This design was run with a modified .lib file in place of the original IHP SG13G2 PDK's. Gate delays, capacitances and power were changed (see the excerpt below), so these are not the results of the original IHP SG13G2. The PDK's .lef, .gds and wire RC files are unchanged.

`config.mk`:
```
export PLATFORM = ihp-sg13g2
export DESIGN_NAME = obi_apb_splitter
export DESIGN_NICKNAME = d
export VERILOG_FILES = /design/src/rtl/obi_apb_splitter.sv
export SDC_FILE = /design/constraint.sdc
export NUM_CORES = 1
export LEC_CHECK = 0
export BUFFER_PORTS_ARGS = -buffer_cell sg13g2_buf_2
export CAP_MARGIN = 40
export CORE_ASPECT_RATIO = 0.9
export CORE_UTILIZATION = 40
export CTS_CLUSTER_SIZE = 8
export DETAILED_ROUTE_END_ITERATION = 10
export LIB_FILES = /design/modified/sg13g2_stdcell_typ_1p20V_25C.lib
export PLACE_DENSITY_LB_ADDON = 0.05
export SKIP_LAST_GASP = 1
export SLEW_MARGIN = 5
export SYNTH_ARGS = -nofsm -noshare
export SYNTH_HDL_FRONTEND = slang
export SYNTH_SLANG_ARGS = --single-unit
```
`constraint.sdc`:
```
create_clock -name clk -period 2.9 [get_ports clk]
set_input_delay 0.435 -clock clk [delete_from_list [all_inputs] [get_ports clk]]
set_output_delay 0.435 -clock clk [all_outputs]
set_load 0.02 [all_outputs]
```
`src/rtl/obi_apb_splitter.sv`:
```
// OBI target port fanned out to NUM_TARGETS APB4 completers in a contiguous window,
// with per-slot runtime enables, an ACCESS-phase timeout and error responses.
module obi_apb_splitter #(
  parameter int unsigned         NUM_TARGETS    = 5,
  parameter int unsigned         OBI_AW         = 32,
  parameter int unsigned         OBI_DW         = 32,
  parameter int unsigned         OBI_IDW        = 1,
  parameter logic [OBI_AW-1:0]   ADDR_BASE      = 32'h0105_0000,
  parameter int unsigned         SS_SIZE        = 32'h1000,
  parameter int unsigned         TIMEOUT_CYCLES = 255
) (
  input  logic                          clk,
  input  logic                          reset_n,
  input  logic                          obi_req,
  output logic                          obi_gnt,
  output logic                          obi_gntpar,
  input  logic [OBI_AW-1:0]             obi_addr,
  input  logic                          obi_we,
  input  logic [OBI_DW/8-1:0]           obi_be,
  input  logic [OBI_DW-1:0]             obi_wdata,
  input  logic [OBI_IDW-1:0]            obi_aid,
  output logic                          obi_rvalid,
  output logic                          obi_rvalidpar,
  input  logic                          obi_rready,
  output logic [OBI_DW-1:0]             obi_rdata,
  output logic [OBI_IDW-1:0]            obi_rid,
  output logic                          obi_err,
  input  logic [NUM_TARGETS-1:0]        ss_ctrl_icn,
  output logic [NUM_TARGETS-1:0]        apb_psel,
  output logic                          apb_penable,
  output logic                          apb_pwrite,
  output logic [OBI_AW-1:0]             apb_paddr,
  output logic [OBI_DW-1:0]             apb_pwdata,
  output logic [OBI_DW/8-1:0]           apb_pstrb,
  input  logic [NUM_TARGETS*OBI_DW-1:0] apb_prdata,
  input  logic [NUM_TARGETS-1:0]        apb_pready,
  input  logic [NUM_TARGETS-1:0]        apb_pslverr
);

  localparam int unsigned APB_AW   = OBI_AW;
  localparam int unsigned APB_DW   = OBI_DW;
  localparam int unsigned BW       = APB_DW / 8;
  localparam int unsigned IDX_W    = (NUM_TARGETS > 1) ? $clog2(NUM_TARGETS) : 1;
  localparam int unsigned SS_SHIFT = $clog2(SS_SIZE);
  localparam int unsigned CNT_W    = (TIMEOUT_CYCLES > 1) ? $clog2(TIMEOUT_CYCLES + 1) : 1;

  typedef enum logic [1:0] {IDLE, SETUP, ACCESS, RESP} state_e;

  state_e                 state_q, state_d;
  logic [IDX_W-1:0]       idx_q, idx_d;
  logic [CNT_W-1:0]       cnt_q, cnt_d;
  logic [NUM_TARGETS-1:0] psel_d;
  logic                   penable_d, pwrite_d, rvalid_d, err_d;
  logic [APB_AW-1:0]      paddr_d;
  logic [APB_DW-1:0]      pwdata_d, rdata_d;
  logic [BW-1:0]          pstrb_d;
  logic [OBI_IDW-1:0]     rid_d;

  logic [OBI_AW-1:0]      dec_off, dec_slot;
  logic [IDX_W-1:0]       dec_idx;
  logic                   dec_hit, dec_ok;
  logic                   sel_ready, sel_slverr;
  logic [APB_DW-1:0]      sel_rdata;

  // Address decode against the window; the enable is looked up by shift so
  // out-of-range slot numbers never index past the enable vector.
  always_comb begin
    dec_off  = obi_addr - ADDR_BASE;
    dec_slot = dec_off >> SS_SHIFT;
    dec_idx  = dec_slot[IDX_W-1:0];
    dec_hit  = (obi_addr >= ADDR_BASE) && (dec_slot < OBI_AW'(NUM_TARGETS));
    dec_ok   = dec_hit && (|(ss_ctrl_icn & (NUM_TARGETS'(1) << dec_idx)));
  end

  // Completer response mux for the latched slot
  always_comb begin
    sel_ready  = 1'b0;
    sel_slverr = 1'b0;
    sel_rdata  = '0;
    for (int unsigned i = 0; i < NUM_TARGETS; i++) begin
      if (idx_q == IDX_W'(i)) begin
        sel_ready  = apb_pready[i];
        sel_slverr = apb_pslverr[i];
        sel_rdata  = apb_prdata[i*APB_DW +: APB_DW];
      end
    end
  end

  assign obi_gnt    = (state_q == IDLE) && obi_req;
  assign obi_gntpar = ~obi_gnt;

  // Next-state and next-value logic for every registered output
  always_comb begin
    state_d   = state_q;
    idx_d     = idx_q;
    cnt_d     = cnt_q;
    psel_d    = apb_psel;
    penable_d = apb_penable;
    pwrite_d  = apb_pwrite;
    paddr_d   = apb_paddr;
    pwdata_d  = apb_pwdata;
    pstrb_d   = apb_pstrb;
    rvalid_d  = obi_rvalid;
    rdata_d   = obi_rdata;
    err_d     = obi_err;
    rid_d     = obi_rid;
    case (state_q)
      IDLE: begin
        if (obi_req) begin
          rid_d = obi_aid;
          if (dec_ok) begin
            state_d  = SETUP;
            idx_d    = dec_idx;
            psel_d   = NUM_TARGETS'(1) << dec_idx;
            pwrite_d = obi_we;
            paddr_d  = obi_addr;
            pwdata_d = obi_wdata;
            pstrb_d  = obi_we ? obi_be : '0;
          end else begin
            state_d  = RESP;
            rvalid_d = 1'b1;
            err_d    = 1'b1;
            rdata_d  = '0;
          end
        end
      end
      SETUP: begin
        state_d   = ACCESS;
        penable_d = 1'b1;
        cnt_d     = '0;
      end
      ACCESS: begin
        if (sel_ready) begin
          state_d   = RESP;
          psel_d    = '0;
          penable_d = 1'b0;
          rvalid_d  = 1'b1;
          err_d     = sel_slverr;
          rdata_d   = apb_pwrite ? '0 : sel_rdata;
        end else if ((TIMEOUT_CYCLES != 0) && (cnt_q == CNT_W'(TIMEOUT_CYCLES - 1))) begin
          state_d   = RESP;
          psel_d    = '0;
          penable_d = 1'b0;
          rvalid_d  = 1'b1;
          err_d     = 1'b1;
          rdata_d   = '0;
        end else begin
          cnt_d = cnt_q + CNT_W'(1);
        end
      end
      RESP: begin
        if (obi_rready) begin
          state_d  = IDLE;
          rvalid_d = 1'b0;
        end
      end
      default: state_d = IDLE;
    endcase
  end

  // State and output registers
  always_ff @(posedge clk or negedge reset_n) begin
    if (!reset_n) begin
      state_q       <= IDLE;
      idx_q         <= '0;
      cnt_q         <= '0;
      apb_psel      <= '0;
      apb_penable   <= 1'b0;
      apb_pwrite    <= 1'b0;
      apb_paddr     <= '0;
      apb_pwdata    <= '0;
      apb_pstrb     <= '0;
      obi_rvalid    <= 1'b0;
      obi_rvalidpar <= 1'b1;
      obi_rdata     <= '0;
      obi_err       <= 1'b0;
      obi_rid       <= '0;
    end else begin
      state_q       <= state_d;
      idx_q         <= idx_d;
      cnt_q         <= cnt_d;
      apb_psel      <= psel_d;
      apb_penable   <= penable_d;
      apb_pwrite    <= pwrite_d;
      apb_paddr     <= paddr_d;
      apb_pwdata    <= pwdata_d;
      apb_pstrb     <= pstrb_d;
      obi_rvalid    <= rvalid_d;
      obi_rvalidpar <= ~rvalid_d;
      obi_rdata     <= rdata_d;
      obi_err       <= err_d;
      obi_rid       <= rid_d;
    end
  end

endmodule
```
`ihp-sg13g2_excerpts/config.mk`:
```
# From ihp-sg13g2/config.mk (excerpt)
# The design's config.mk overrides what is set with ?=.
export DONT_USE_CELLS += \
sg13g2_lgcp_1 \
sg13g2_sighold \
sg13g2_slgcp_1 \
sg13g2_dfrbp_2
export MIN_ROUTING_LAYER    ?= Metal2
export MAX_ROUTING_LAYER    ?= Metal5
```
`ihp-sg13g2_excerpts/tech.lef`:
```
# From ihp-sg13g2/lef/sg13g2_tech.lef (excerpt)
LAYER Metal2
  TYPE ROUTING ;
  DIRECTION VERTICAL ;
  PITCH 0.48 ;
  WIDTH 0.20 ;
END Metal2
LAYER Metal3
  TYPE ROUTING ;
  DIRECTION HORIZONTAL ;
  PITCH 0.42 ;
  WIDTH 0.20 ;
END Metal3
LAYER Metal4
  TYPE ROUTING ;
  DIRECTION VERTICAL ;
  PITCH 0.48 ;
  WIDTH 0.20 ;
END Metal4
LAYER Metal5
  TYPE ROUTING ;
  DIRECTION HORIZONTAL ;
  PITCH 0.42 ;
  WIDTH 0.20 ;
END Metal5
# From ihp-sg13g2/lef/sg13g2_stdcell.lef (excerpt)
SITE CoreSite
  CLASS CORE ;
  SIZE 0.48 BY 3.78 ;
END CoreSite
```
`ihp-sg13g2_excerpts/setRC.tcl`:
```
# From ihp-sg13g2/setRC.tcl (excerpt)
# Resistance in kohm and capacitance in pF, per um of wire. Final timing uses extracted values instead.
set_layer_rc -layer Metal2 -resistance 2.53519E-03 -capacitance 1.69121E-04
set_layer_rc -layer Metal3 -resistance 1.54329E-03 -capacitance 1.82832E-04
set_layer_rc -layer Metal4 -resistance 6.31424E-04 -capacitance 1.66454E-04
set_layer_rc -layer Metal5 -resistance 6.84051E-04 -capacitance 8.57431E-05
set_wire_rc -signal -resistance 2.07259E-03 -capacitance 1.73072E-04
set_wire_rc -clock -resistance 2.48603E-03 -capacitance 1.44812E-04
```
`ihp-sg13g2_excerpts/modified/cells.lib`:
```
/* Modified .lib (not the original IHP SG13G2 values) */
/* Excerpt of the modified library that the flow read. Cells: for some kinds of gate, the type with
   the most total area after synthesis of run 1. It also covers part of the worst setup path after
   layout of run 1. Some of that path's arcs have their delay table, with only the index points near
   the path's slews and loads. Where several tables fit an arc's edges, the slowest sets its delay;
   tables that set no delay on this path are left out. Further tables are examples, with their first
   few index points only. Everything else is left out. */
/* /design/modified/sg13g2_stdcell_typ_1p20V_25C.lib (modified) */
library (sg13g2_stdcell_typ_1p20V_25C) {
  delay_model : table_lookup;
  capacitive_load_unit (1,pf);
  leakage_power_unit : "1pW";
  time_unit : "1ns";
  voltage_unit : "1V";
  nom_voltage : 1.2;
  power_lut_template (POWER_7x7ds1) {
    variable_1 : input_transition_time;
    variable_2 : total_output_net_capacitance;
  }
  lu_table_template (TIMING_DELAY_7x7ds1) {
    variable_1 : input_net_transition;
    variable_2 : total_output_net_capacitance;
  }
  power_lut_template (passive_POWER_7x1ds1) {
    variable_1 : input_transition_time;
  }
  cell (sg13g2_a22oi_1) {
    area : 10.8486;
    cell_leakage_power : 222.184;
    pin (Y) {
      direction : "output";
      function : "!((A1*A2)+(B1*B2))";
      timing () {
        related_pin : "A2";
        timing_sense : negative_unate;
        timing_type : combinational;
        when : "(A1 * B1)";
        cell_fall (TIMING_DELAY_7x7ds1) {
          index_1 ("0.174, 0.3294");
          index_2 ("0.001, 0.0234, 0.039");
          values ( \
            "0.152628, 0.32855, 0.431682", \
            "0.197824, 0.411725, 0.526638" \
          );
        }
      }
    }
    pin (A1) {
      direction : "input";
      capacitance : 0.00313465;
      rise_capacitance : 0.00311138;
      fall_capacitance : 0.00315792;
    }
    pin (A2) {
      direction : "input";
      capacitance : 0.00312665;
      rise_capacitance : 0.00317853;
      fall_capacitance : 0.00307477;
    }
    pin (B1) {
      direction : "input";
      capacitance : 0.00306825;
      rise_capacitance : 0.0032068;
      fall_capacitance : 0.00292971;
    }
    pin (B2) {
      direction : "input";
      capacitance : 0.00304554;
      rise_capacitance : 0.00310958;
      fall_capacitance : 0.00298152;
    }
  }
  cell (sg13g2_and2_1) {
    area : 9.072;
    cell_leakage_power : 293.109;
    pin (X) {
      direction : "output";
      function : "(A*B)";
      timing () {
        related_pin : "A";
        timing_sense : positive_unate;
        timing_type : combinational;
        cell_rise (TIMING_DELAY_7x7ds1) {
          index_1 ("0.0186, 0.0966");
          index_2 ("0.001, 0.0234");
          values ( \
            "0.0662975, 0.135082", \
            "0.0984872, 0.168245" \
          );
        }
      }
    }
    pin (A) {
      direction : "input";
      capacitance : 0.00274596;
      rise_capacitance : 0.00274792;
      fall_capacitance : 0.002744;
    }
    pin (B) {
      direction : "input";
      capacitance : 0.00273901;
      rise_capacitance : 0.00279666;
      fall_capacitance : 0.00268136;
    }
  }
  cell (sg13g2_buf_1) {
    area : 7.2576;
    pin (X) {
      direction : "output";
      function : "A";
      timing () {
        related_pin : "A";
        timing_sense : positive_unate;
        timing_type : combinational;
        cell_rise (TIMING_DELAY_7x7ds1) {
          index_1 ("0.0966, 0.174, 0.3294");
          index_2 ("0.0234, 0.039");
          values ( \
            "0.17012, 0.219877", \
            "0.194688, 0.244351", \
            "0.231083, 0.280652" \
          );
        }
      }
    }
    pin (A) {
      direction : "input";
      capacitance : 0.00228602;
      rise_capacitance : 0.00231566;
      fall_capacitance : 0.00225639;
    }
  }
  cell (sg13g2_buf_8) {
    area : 23.5872;
    cell_leakage_power : 1142.94;
    pin (X) {
      direction : "output";
      function : "A";
    }
    pin (A) {
      direction : "input";
      capacitance : 0.00865144;
      rise_capacitance : 0.00879594;
      fall_capacitance : 0.00850695;
    }
  }
  cell (sg13g2_dfrbpq_1) {
    area : 48.9888;
    cell_leakage_power : 1102.71;
    pin (Q) {
      direction : "output";
      function : "IQ";
      timing () {
        related_pin : "CLK";
        timing_sense : non_unate;
        timing_type : rising_edge;
        cell_rise (TIMING_DELAY_7x7ds1) {
          index_1 ("0.0186, 0.0966");
          index_2 ("0.0234, 0.039, 0.0648");
          values ( \
            "0.296885, 0.354928, 0.451234", \
            "0.348001, 0.4062, 0.502026" \
          );
        }
      }
    }
    pin (CLK) {
      direction : "input";
      capacitance : 0.00307434;
      rise_capacitance : 0.00329598;
      fall_capacitance : 0.00281577;
      internal_power () {
        rise_power (passive_POWER_7x1ds1) {
          index_1 ("0.0186, 0.0966");
          values ( \
            "0.0124829, 0.0120464" \
          );
        }
      }
    }
    pin (D) {
      direction : "input";
      capacitance : 0.00157578;
      rise_capacitance : 0.00156458;
      fall_capacitance : 0.00158699;
    }
    pin (RESET_B) {
      direction : "input";
      capacitance : 0.00564619;
      rise_capacitance : 0.00565721;
      fall_capacitance : 0.005637;
    }
    ff (IQ,IQN) {
      clear : "RESET_B'";
      clocked_on : "CLK";
      next_state : "D";
    }
  }
  cell (sg13g2_inv_1) {
    area : 5.4432;
    cell_leakage_power : 103.955;
    pin (Y) {
      direction : "output";
      function : "!(A)";
      timing () {
        related_pin : "A";
        timing_sense : negative_unate;
        timing_type : combinational;
        cell_rise (TIMING_DELAY_7x7ds1) {
          index_1 ("0.0186, 0.0966, 0.174");
          index_2 ("0.001, 0.0234, 0.039");
          values ( \
            "0.0289962, 0.119705, 0.180673", \
            "0.0561651, 0.179604, 0.243002", \
            "0.0697376, 0.227052, 0.297844" \
          );
        }
      }
    }
    pin (A) {
      direction : "input";
      capacitance : 0.0040431;
      rise_capacitance : 0.00411607;
      fall_capacitance : 0.00397015;
    }
  }
  cell (sg13g2_mux2_1) {
    area : 18.144;
    cell_leakage_power : 423.703;
    pin (X) {
      direction : "output";
      function : "(!S*A0)+(S*A1)";
      timing () {
        related_pin : "A0";
        timing_sense : positive_unate;
        timing_type : combinational;
        cell_rise (TIMING_DELAY_7x7ds1) {
          index_1 ("0.0186, 0.0966, 0.174");
          index_2 ("0.001, 0.0234");
          values ( \
            "0.087094, 0.164946", \
            "0.126244, 0.204463", \
            "0.152886, 0.232089" \
          );
        }
      }
      internal_power () {
        related_pin : "S";
        rise_power (POWER_7x7ds1) {
          index_1 ("0.0186, 0.0966, 0.174");
          index_2 ("0.001, 0.0234");
          values ( \
            "0.00571837, 0.00595814", \
            "0.00566082, 0.00588844", \
            "0.00564116, 0.00582418" \
          );
        }
      }
    }
    pin (A0) {
      direction : "input";
      capacitance : 0.00372594;
      rise_capacitance : 0.00378283;
      fall_capacitance : 0.00366903;
    }
    pin (A1) {
      direction : "input";
      capacitance : 0.00386538;
      rise_capacitance : 0.00392205;
      fall_capacitance : 0.00380871;
    }
    pin (S) {
      direction : "input";
      capacitance : 0.00676742;
      rise_capacitance : 0.00682943;
      fall_capacitance : 0.0067054;
    }
  }
  cell (sg13g2_nand3b_1) {
    area : 12.7008;
    cell_leakage_power : 242.143;
    pin (Y) {
      direction : "output";
      function : "!(!A_N*B*C)";
      timing () {
        related_pin : "A_N";
        timing_sense : positive_unate;
        timing_type : combinational;
        cell_rise (TIMING_DELAY_7x7ds1) {
          index_1 ("0.0186, 0.0966, 0.174");
          index_2 ("0.001, 0.0234");
          values ( \
            "0.0774201, 0.168495", \
            "0.124569, 0.216537", \
            "0.154512, 0.247102" \
          );
        }
      }
    }
    pin (A_N) {
      direction : "input";
      capacitance : 0.00320049;
      rise_capacitance : 0.00324363;
      fall_capacitance : 0.00315733;
    }
    pin (B) {
      direction : "input";
      capacitance : 0.00428125;
      rise_capacitance : 0.00443346;
      fall_capacitance : 0.00412903;
    }
    pin (C) {
      direction : "input";
      capacitance : 0.00430537;
      rise_capacitance : 0.00448006;
      fall_capacitance : 0.00413068;
    }
  }
  cell (sg13g2_nor2b_1) {
    area : 9.072;
    cell_leakage_power : 186.269;
    pin (Y) {
      direction : "output";
      function : "!(A+!B_N)";
      timing () {
        related_pin : "B_N";
        timing_sense : positive_unate;
        timing_type : combinational;
        cell_rise (TIMING_DELAY_7x7ds1) {
          index_1 ("0.174, 0.3294");
          index_2 ("0.0234, 0.039, 0.0648");
          values ( \
            "0.235441, 0.317375, 0.452625", \
            "0.264076, 0.346201, 0.48148" \
          );
        }
      }
    }
    pin (A) {
      direction : "input";
      capacitance : 0.00309889;
      rise_capacitance : 0.00317722;
      fall_capacitance : 0.00302055;
    }
    pin (B_N) {
      direction : "input";
      capacitance : 0.00240189;
      rise_capacitance : 0.0024339;
      fall_capacitance : 0.00236988;
    }
  }
  cell (sg13g2_o21ai_1) {
    area : 9.072;
    cell_leakage_power : 195.026;
    pin (Y) {
      direction : "output";
      function : "!((A1+A2)*B1)";
      timing () {
        related_pin : "B1";
        timing_sense : negative_unate;
        timing_type : combinational;
        when : "(!A1 * A2)";
        cell_rise (TIMING_DELAY_7x7ds1) {
          index_1 ("0.0966, 0.174");
          index_2 ("0.001, 0.0234");
          values ( \
            "0.0484922, 0.142838", \
            "0.0606369, 0.177947" \
          );
        }
      }
      internal_power () {
        related_pin : "B1";
        rise_power (POWER_7x7ds1) {
          index_1 ("0.0186, 0.0966");
          index_2 ("0.001, 0.0234, 0.039");
          values ( \
            "0.00200232, 0.00260952, 0.00260051", \
            "0.00182099, 0.00233046, 0.00237654" \
          );
        }
      }
    }
    pin (A1) {
      direction : "input";
      capacitance : 0.003911;
      rise_capacitance : 0.00401845;
      fall_capacitance : 0.00380355;
    }
    pin (A2) {
      direction : "input";
      capacitance : 0.0038751;
      rise_capacitance : 0.00409195;
      fall_capacitance : 0.00365825;
    }
    pin (B1) {
      direction : "input";
      capacitance : 0.00372317;
      rise_capacitance : 0.00382756;
      fall_capacitance : 0.00361878;
    }
  }
  cell (sg13g2_or3_1) {
    area : 12.7008;
    cell_leakage_power : 249.942;
    pin (X) {
      direction : "output";
      function : "(A+B+C)";
      timing () {
        related_pin : "A";
        timing_sense : positive_unate;
        timing_type : combinational;
        cell_rise (TIMING_DELAY_7x7ds1) {
          index_1 ("0.0186, 0.0966, 0.174");
          index_2 ("0.001, 0.0234, 0.039");
          values ( \
            "0.0568096, 0.116333, 0.154798", \
            "0.092789, 0.15266, 0.191089", \
            "0.11725, 0.178082, 0.216478" \
          );
        }
      }
    }
    pin (A) {
      direction : "input";
      capacitance : 0.0028796;
      rise_capacitance : 0.00289134;
      fall_capacitance : 0.00286786;
    }
    pin (B) {
      direction : "input";
      capacitance : 0.00280567;
      rise_capacitance : 0.00284646;
      fall_capacitance : 0.00276488;
    }
    pin (C) {
      direction : "input";
      capacitance : 0.00266742;
      rise_capacitance : 0.00277432;
      fall_capacitance : 0.00256053;
    }
  }
}
```
Results with the modified .lib:
* Use of the excerpt's cells after synthesis of run 1
** Instances and area
- dfrbpq_1 :: number 121, area of all instances 5927.6 um2
- mux2_1 :: number 98, area of all instances 1778.1 um2
- o21ai_1 :: number 109, area of all instances 988.8 um2
- a22oi_1 :: number 70, area of all instances 759.4 um2
- nand3b_1 :: number 52, area of all instances 660.4 um2
- buf_8 :: number 17, area of all instances 401.0 um2
- buf_1 :: number 38, area of all instances 275.8 um2
- and2_1 :: number 21, area of all instances 190.5 um2
- nor2b_1 :: number 9, area of all instances 81.6 um2
- inv_1 :: number 12, area of all instances 65.3 um2
- or3_1 :: number 4, area of all instances 50.8 um2
- types not in the excerpt (20) :: number 132, area of all instances 1360.8 um2
- total :: number 683, area of all instances 12540.3 um2

* Worst setup path after layout of run 1, arc by arc
Extracted parasitics: loads include the wires, and delays are computed at the effective capacitance, not at the whole load.
** Launch
- Path type :: reg-to-reg
- Launch clock arrival :: 0.4223 ns
** Arcs
- dfrbpq_1 :: arc CLK to Q, edges rise to rise, wire delay to the input 0.0000 ns, input slew 0.0264 ns, load capacitance 0.0323 pF, cell delay 0.3352 ns
- nor2b_1 :: arc B_N to Y, edges rise to rise, wire delay to the input 0.0001 ns, input slew 0.1829 ns, load capacitance 0.0421 pF, cell delay 0.3346 ns
- a22oi_1 :: arc A2 to Y, edges rise to fall, wire delay to the input 0.0002 ns, input slew 0.3234 ns, load capacitance 0.0263 pF, cell delay 0.4296 ns
- a21oi_2 :: arc A2 to Y, edges fall to rise, wire delay to the input 0.0003 ns, input slew 0.3106 ns, load capacitance 0.0141 pF, cell delay 0.2516 ns
- buf_1 :: arc A to X, edges rise to rise, wire delay to the input 0.0002 ns, input slew 0.1804 ns, load capacitance 0.0363 pF, cell delay 0.2368 ns
- buf_1 :: arc A to X, edges rise to rise, wire delay to the input 0.0008 ns, input slew 0.1754 ns, load capacitance 0.0261 pF, cell delay 0.2035 ns
- buf_1 :: arc A to X, edges rise to rise, wire delay to the input 0.0004 ns, input slew 0.1292 ns, load capacitance 0.0387 pF, cell delay 0.2285 ns
- a22oi_1 :: arc B1 to Y, edges rise to fall, wire delay to the input 0.0008 ns, input slew 0.1859 ns, load capacitance 0.0047 pF, cell delay 0.1584 ns
- o21ai_1 :: arc B1 to Y, edges fall to rise, wire delay to the input 0.0000 ns, input slew 0.1284 ns, load capacitance 0.0038 pF, cell delay 0.0665 ns
** End of the path
- Arrival :: 2.6698 ns
- Data required time :: 3.1467 ns
- Setup slack :: 0.4768 ns

Results with the modified .lib:
==> impl_metrics.py, run 1 <==
metrics = {
    "routing": {
        "wl_metal4_um": 526,
        "vias": 6674,
        "ant_nets": 0,
        "drt-vias-per-instance": 5.85,
        "highest_layer": "Metal4",
        "wl_metal2_mm": 19.8,
        "wl_per_cell_um": 32.0,
        "drc": 0,
        "drt_iter0_markers": 261,
        "dr_wl_metal3_mm": 16.2,
        "dr.pass1.iters": 4,
        "wl_mm": 36.5,
    },
    "yosys": {
        "netlist_area_sq_mm": 0.0125,
        "synthDistinctLibCells": 31,
        "ys_seq_area_frac": 0.473,
        "ys_ff_latch": 121,
        "synth_area_per_cell_sq_um": 18.4,
        "syn_nets": 932,
        "syn_inst": 683,
        "yosys_warnings": 1,
        "ys.flop_type": "dfrbpq_1",
    },
    "floorplan": {
        "dieArea_sq_mm": 0.0450,
        "die_h_um": 203,
        "die_w_um": 222,
        "core_area_sq_mm": 0.0310,
        "pin_count": 362,
        "start_util": 0.405,
        "tap_cells": 0,
        "core.rowCount": 44,
    },
    "critical_path": {
        "crit_chain": "nor2b_1 -> a22oi_1 -> a21oi_2 -> buf_1 -> buf_1 -> buf_1 -> a22oi_1 -> o21ai_1",
        "worstPathArrival_ps": 2670,
        "endpoint_kind": "register",
        "start_kind": "register",
        "cp_common_cell": "buf_1",
        "path_max_fanout": 8,
        "path_class": "reg -> reg",
        "required_ps": 3150,
        "worst_path_largest_cell_delay_ps": 430,
        "slowest_stage": "a22oi_1",
    },
    "pwr": {
        "peakVddDrop_uv": 5530,
        "power_leakage_nw": 1670,
        "power.density_mw_per_mm2": 388,
    },
    "outcome": {
        "violations": "fanout limit",
        "status": "complete, but fails checks",
    },
    "cts": {
        "cts.sinks": 121,
        "cts_setup_buffers": 0,
        "clk_latency_ps": 430,
        "cts_tree": "done",
        "ctsHoldBuffers": 0,
        "clock-root-buffer": "buf_8",
        "htreeDepth": 5,
        "max-clock-path-buffers": 3,
        "cts_resized": 0,
        "cts.clk_slew.worst_paths_ps": 30,
        "cts_buffers": 49,
    },
    "place": {
        "dp_hpwl_mm": 30.7,
        "gp_congestion": 0.608,
        "io_buffers": 361,
    },
    "timing": {
        "fin_crit_ps": 2420,
        "fmax_mhz": 413,
        "drv_slew": 0,
        "tns_ps": 0,
        "relSlewSlack": 0.830,
        "skew_ps": 5.97,
        "worst_pin_slew_ps": 427,
        "drv_fanout": 1,
        "finalHoldWorstSlack_ps": 236,
        "fin_crit_sh": 0.836,
        "final_hold_viol_count": 0,
        "rsz0062_at_grt": "no",
        "setup_viol": 0,
    },
    "finish": {
        "diodes": 0,
        "nNetsFinal": 1384,
        "area_delta_synth_final_pct": 38.9,
        "fillers": 1735,
        "layout-drive-gt1-share": 0.381,
        "ff_latch_area_sq_mm": 0.00593,
        "multi_input_area_sq_mm": 0.00568,
    },
    "global_route": {
        "grt_pass1_wl_mm": 53.2,
        "grt_max_degree": 17,
        "grt_overflow": 0,
        "grt_pass1_vias": 7172,
        "grt.total_usage": 0.105,
        "antenna_found_initial": 0,
    },
    "hold_path": {
        "hold_path.class": "in -> reg",
    },
    "run": {
        "drv_cap": 0,
    },
}
-- area by class of cell --
type / count / share of cell area
clock buffer: 56 / 0.0922
inverter: 16 / 0.00563
multi-input combinational: 476 / 0.326
sequential: 121 / 0.340
timing repair buffer: 471 / 0.236
-- through the flow --
| stage | power (mW) | instance area [sq um] | setup WS, ps | cells | utilization |
|---|---|---|---|---|---|
| CTS | 6.80 | 17400 | 463 | 1140 | 0.562 |
| finish | 6.76 | 17400 | 477 | 1140 | 0.562 |
| floorplan | 3.90 | 12500 | 1060 | 683 | - |
| global placement | 4.42 | 15800 | 582 | 1084 | 0.510 |
| global route | 7.03 | 17400 | 243 | 1140 | 0.562 |
| detailed placement | 4.43 | 15800 | 473 | 1084 | 0.510 |
-- worst paths after layout --
path / from / endpoint / slack (ps) / cells past startpoint
worst max-delay path: apb_paddr[12] / obi_rdata[22] / 480 / 8
worst min-delay path: obi_wdata[14] / apb_pwdata[14] / 240 / 2
worst max register to register: apb_paddr[12] / obi_rdata[22] / 480 / 8
worst min register to register: apb_paddr[17] / apb_paddr[17] / 350 / 1
max in group asynchronous: reset_n / obi_rdata[17] / 1990 / 3
min in group asynchronous: reset_n / apb_paddr[10] / 260 / 1
-- power breakdown --
| part | switching (mW) | internal [mW] |
|---|---|---|
| combinational | 0.718 | 0.438 |
| clock | 0.660 | 1.70 |
| sequential | 0.182 | 3.05 |
-- state kept, by name (all words and copies together) (netlist names) --
name / cells
apb_penable: 1
obi_rdata: 32
apb_pwrite: 1
obi_rid: 1
cnt_q: 8
state_q: 2
obi_err: 1
apb_psel: 5
apb_pwdata: 32
obi_rvalid: 1
apb_paddr: 32
obi_rvalidpar: 1
apb_pstrb: 4
-- Yosys cell counts (12+ instances only) --
| cell | instances | area, sq um |
|---|---|---|
| dfrbpq_1 | 121 | 5930 |
| o21ai_1 | 109 | 989 |
| mux2_1 | 98 | 1780 |
| a22oi_1 | 70 | 759 |
| nand3b_1 | 52 | 660 |
| buf_1 | 38 | 276 |
| a21o_1 | 25 | 318 |
| nand2_1 | 25 | 181 |
| and2_1 | 21 | 191 |
| buf_8 | 17 | 401 |
| inv_1 | 12 | 65.3 |
| nand4_1 | 12 | 131 |
-- critical path: cells and delay by family, from the launching register on --
| family | cells | cell delay [ps] |
|---|---|---|
| DFF | 1 | 340 |
| buffers and inverters | 3 | 670 |
| and+or+nand+nor | 1 | 330 |
| AOI/OAI and AO/OA | 4 | 910 |
-- placed cells by master, fill, tap and decap left out, types with 2 or more instances in the layout --
cell,synthesis,layout
nand2_1,25,25
and2_1,21,21
nand4_1,12,12
o21ai_1,109,109
a22oi_1,70,70
buf_2,11,365
nor2_1,10,10
a21oi_1,11,11
nand3b_1,52,52
nor2b_1,9,9
or3_2,3,3
nor4_1,2,2
buf_16,0,16
dfrbpq_1,121,121
inv_1,12,12
a21o_1,25,25
mux2_1,98,98
a21oi_2,3,3
buf_4,4,8
buf_8,17,34
a221oi_1,6,6
nand3_1,6,6
nor3_1,2,2
or3_1,4,4
nand2b_1,4,4
inv_2,3,3
buf_1,38,104
-- layer usage --
metal / GRT usage / vias to the layer above
Metal5: 0 / -
Metal1: - / 3527
Metal2: 0.253 / 3085
Metal3: 0.173 / 62
Metal4: 0 / 0
-- cells by family after synthesis --
kind of cell	synth area share
multiplexers	0.142
flip-flops	0.473
AND/OR/NAND/NOR	0.128
AO/OA/AOI/OAI	0.183
buffers and inverters	0.0744
Power figures use the tool's default switching activity.
==> run 2: changes to the inputs <==
==> constraint.sdc (replaced) <==
create_clock -name clk -period 2.4 [get_ports clk]
set_input_delay 0.36 -clock clk [delete_from_list [all_inputs] [get_ports clk]]
set_output_delay 0.36 -clock clk [all_outputs]
set_load 0.02 [all_outputs]
Results with the modified .lib:
==> run 2 against run 1 <==
Effect of this change: the run still ends with fanout limit unresolved; sequential share of layout area down 0.24 points; clock power up 21%; flip-flop and latch count unchanged; critical path depth unchanged; combinational power up 22%; core utilization up 0.40 points; via count up 2.1%; maximum frequency up 13%; power up 21%; worst hold slack worse by 74 ps; critical path type unchanged; critical endpoint is now obi_rdata[27].
==> impl_metrics.py, run 2 (same netlist as run 1, synthesis figures left out) <==
metrics = {
    "outcome": {
        "status": "complete, but fails checks",
        "violations": "fanout limit",
    },
    "routing": {
        "vias": 6816,
        "wl_per_cell_um": 32.5,
        "drc": 0,
        "dr.pass1.iters": 4,
        "ant_nets": 0,
        "drt-vias-per-instance": 5.90,
        "wl_mm": 37.5,
        "drt_iter0_markers": 372,
    },
    "critical_path": {
        "rr_startpoint": "apb_paddr[14]",
        "path_max_fanout": 8,
        "path_class": "reg -> reg",
        "regToRegSetupSlack_ps": 260,
        "timing.rr.end": "obi_rdata[27]",
        "crit_start": "apb_paddr[14]",
        "worstPathArrival_ps": 2400,
        "slowest_stage": "dfrbpq_1",
        "crit_path_end": "obi_rdata[27]",
        "endpoint_kind": "register",
        "crit_chain": "buf_2 -> buf_1 -> buf_1 -> mux2_1 -> a22oi_1 -> o21ai_1 -> a22oi_1 -> o21ai_1",
        "start_kind": "register",
        "required_ps": 2660,
        "worst_path_largest_cell_delay_ps": 410,
        "ff2ff_path_depth": 8,
    },
    "finish": {
        "layout-drive-gt1-share": 0.384,
        "nNetsFinal": 1399,
        "fin_area_sq_mm": 0.0175,
        "ff_latch_area_sq_mm": 0.00593,
        "final_common_cell": "buf_2",
        "top_regs": "apb_paddr (32), apb_pwdata (32), obi_rdata (32)",
        "area_delta_synth_final_pct": 39.9,
        "final_cell_mix": "buf_2 (374), dfrbpq_1 (121), buf_1 (110)",
        "diodes": 0,
        "fillers": 1739,
        "multi_input_area_sq_mm": 0.00568,
        "layout.cells.non_filler": 1155,
    },
    "place": {
        "post-place-ws_ps": 273,
        "dp.cells": 1099,
        "dp_hpwl_mm": 31.2,
        "place_area_sq_mm": 0.0159,
        "io_buffers": 361,
        "gp_congestion": 0.600,
    },
    "cts": {
        "cts.clk_slew.worst_paths_ps": 30,
        "htreeDepth": 5,
        "cts_tree": "done",
        "max-clock-path-buffers": 3,
        "clk_latency_ps": 430,
        "ctsHoldBuffers": 0,
        "clock-root-buffer": "buf_8",
        "cts_resized": 0,
        "cts.sinks": 121,
        "cts_setup_buffers": 0,
        "cts_buffers": 49,
    },
    "global_route": {
        "grt_max_degree": 17,
        "grt_pass1_vias": 7300,
        "antenna_found_initial": 0,
        "grt.total_usage": 0.108,
        "grt_overflow": 0,
        "grt_pass1_wl_mm": 54.4,
    },
    "timing": {
        "final_hold_viol_count": 0,
        "fin_ws_ps": 263,
        "fmax_mhz": 468,
        "drv_fanout": 1,
        "fin_crit_sh": 0.890,
        "finalHoldWorstSlack_ps": 163,
        "drv_slew": 0,
        "relSlewSlack": 0.825,
        "tns_ps": 0,
        "fin_crit_ps": 2140,
        "rsz0062_at_grt": "no",
        "skew_ps": 5.40,
        "worst_pin_slew_ps": 438,
        "setup_viol": 0,
    },
    "pwr": {
        "power_leakage_nw": 1650,
        "power.density_mw_per_mm2": 467,
        "switching_share": 0.231,
        "p_seq_frac": 0.477,
        "clock_power_share": 0.350,
        "pwr-share-comb": 0.173,
        "power.internal_mw": 6.29,
        "peakVddDrop_uv": 10200,
        "p_switching_mw": 1.89,
    },
    "floorplan": {
        "start_util": 0.405,
        "core_area_sq_mm": 0.0310,
        "tap_cells": 0,
        "dieArea_sq_mm": 0.0450,
        "die_w_um": 222,
        "pin_count": 362,
        "core.rowCount": 44,
        "die_h_um": 203,
    },
    "hold_path": {
        "hold_path.class": "in -> reg",
    },
    "run": {
        "drv_cap": 0,
    },
}
[run 2: cell count changes in the layout (fill, tap and decap cells not counted)]
cell / delta
buf_1: +6
buf_2: +9
[run 2: area by class of cell]
type,instances,share of cell area
multi-input combinational,476,0.324
timing repair buffer,486,0.241
clock buffer,56,0.0915
inverter,16,0.00558
sequential,121,0.338
[run 2: layer usage]
metal	global-route usage	vias to the layer above	routed length [um]
Metal2	0.268	3186	20700
Metal3	0.171	81	16300
Metal1	-	3549	-
Metal4	0	0	527
Metal5	0	-	0
[run 2: power groups by stage]
stage	Sequential [mW]	Combinational (mW)	Clock, mW
3_5_place_dp	3.93	1.43	0
6_report	3.91	1.42	2.86
4_1_cts	3.91	1.43	2.89
2_1_floorplan	4.05	0.653	0
3_3_place_gp	3.94	1.40	0
5_1_grt	3.95	1.55	2.99
[run 2: per-stage QoR]
stage,total power [mW],utilization
floorplan,4.71,-
global placement,5.34,0.515
CTS,8.23,0.566
detailed placement,5.36,0.515
global route,8.50,0.566
finish,8.18,0.566
[run 2: how the worst min path moves through the flow]
stage,start,to,slack (ps),cells past startpoint
6_report,obi_wdata[28],apb_pwdata[28],160,2
5_1_grt,obi_wdata[8],apb_pwdata[8],120,2
4_1_cts,obi_wdata[0],apb_pwdata[0],130,2
3_5_place_dp,apb_paddr[29],apb_paddr[29],340,1
3_3_place_gp,apb_paddr[20],apb_paddr[20],340,1
2_1_floorplan,cnt_q[7],cnt_q[7],370,2
[run 2: worst max-delay path, delay by kind of cell (launching register included)]
kind                   cells  cell delay, ps
muxes                      1             250
buffers and inverters      3             830
DFF                        1             410
AOI/OAI and AO/OA          4             480
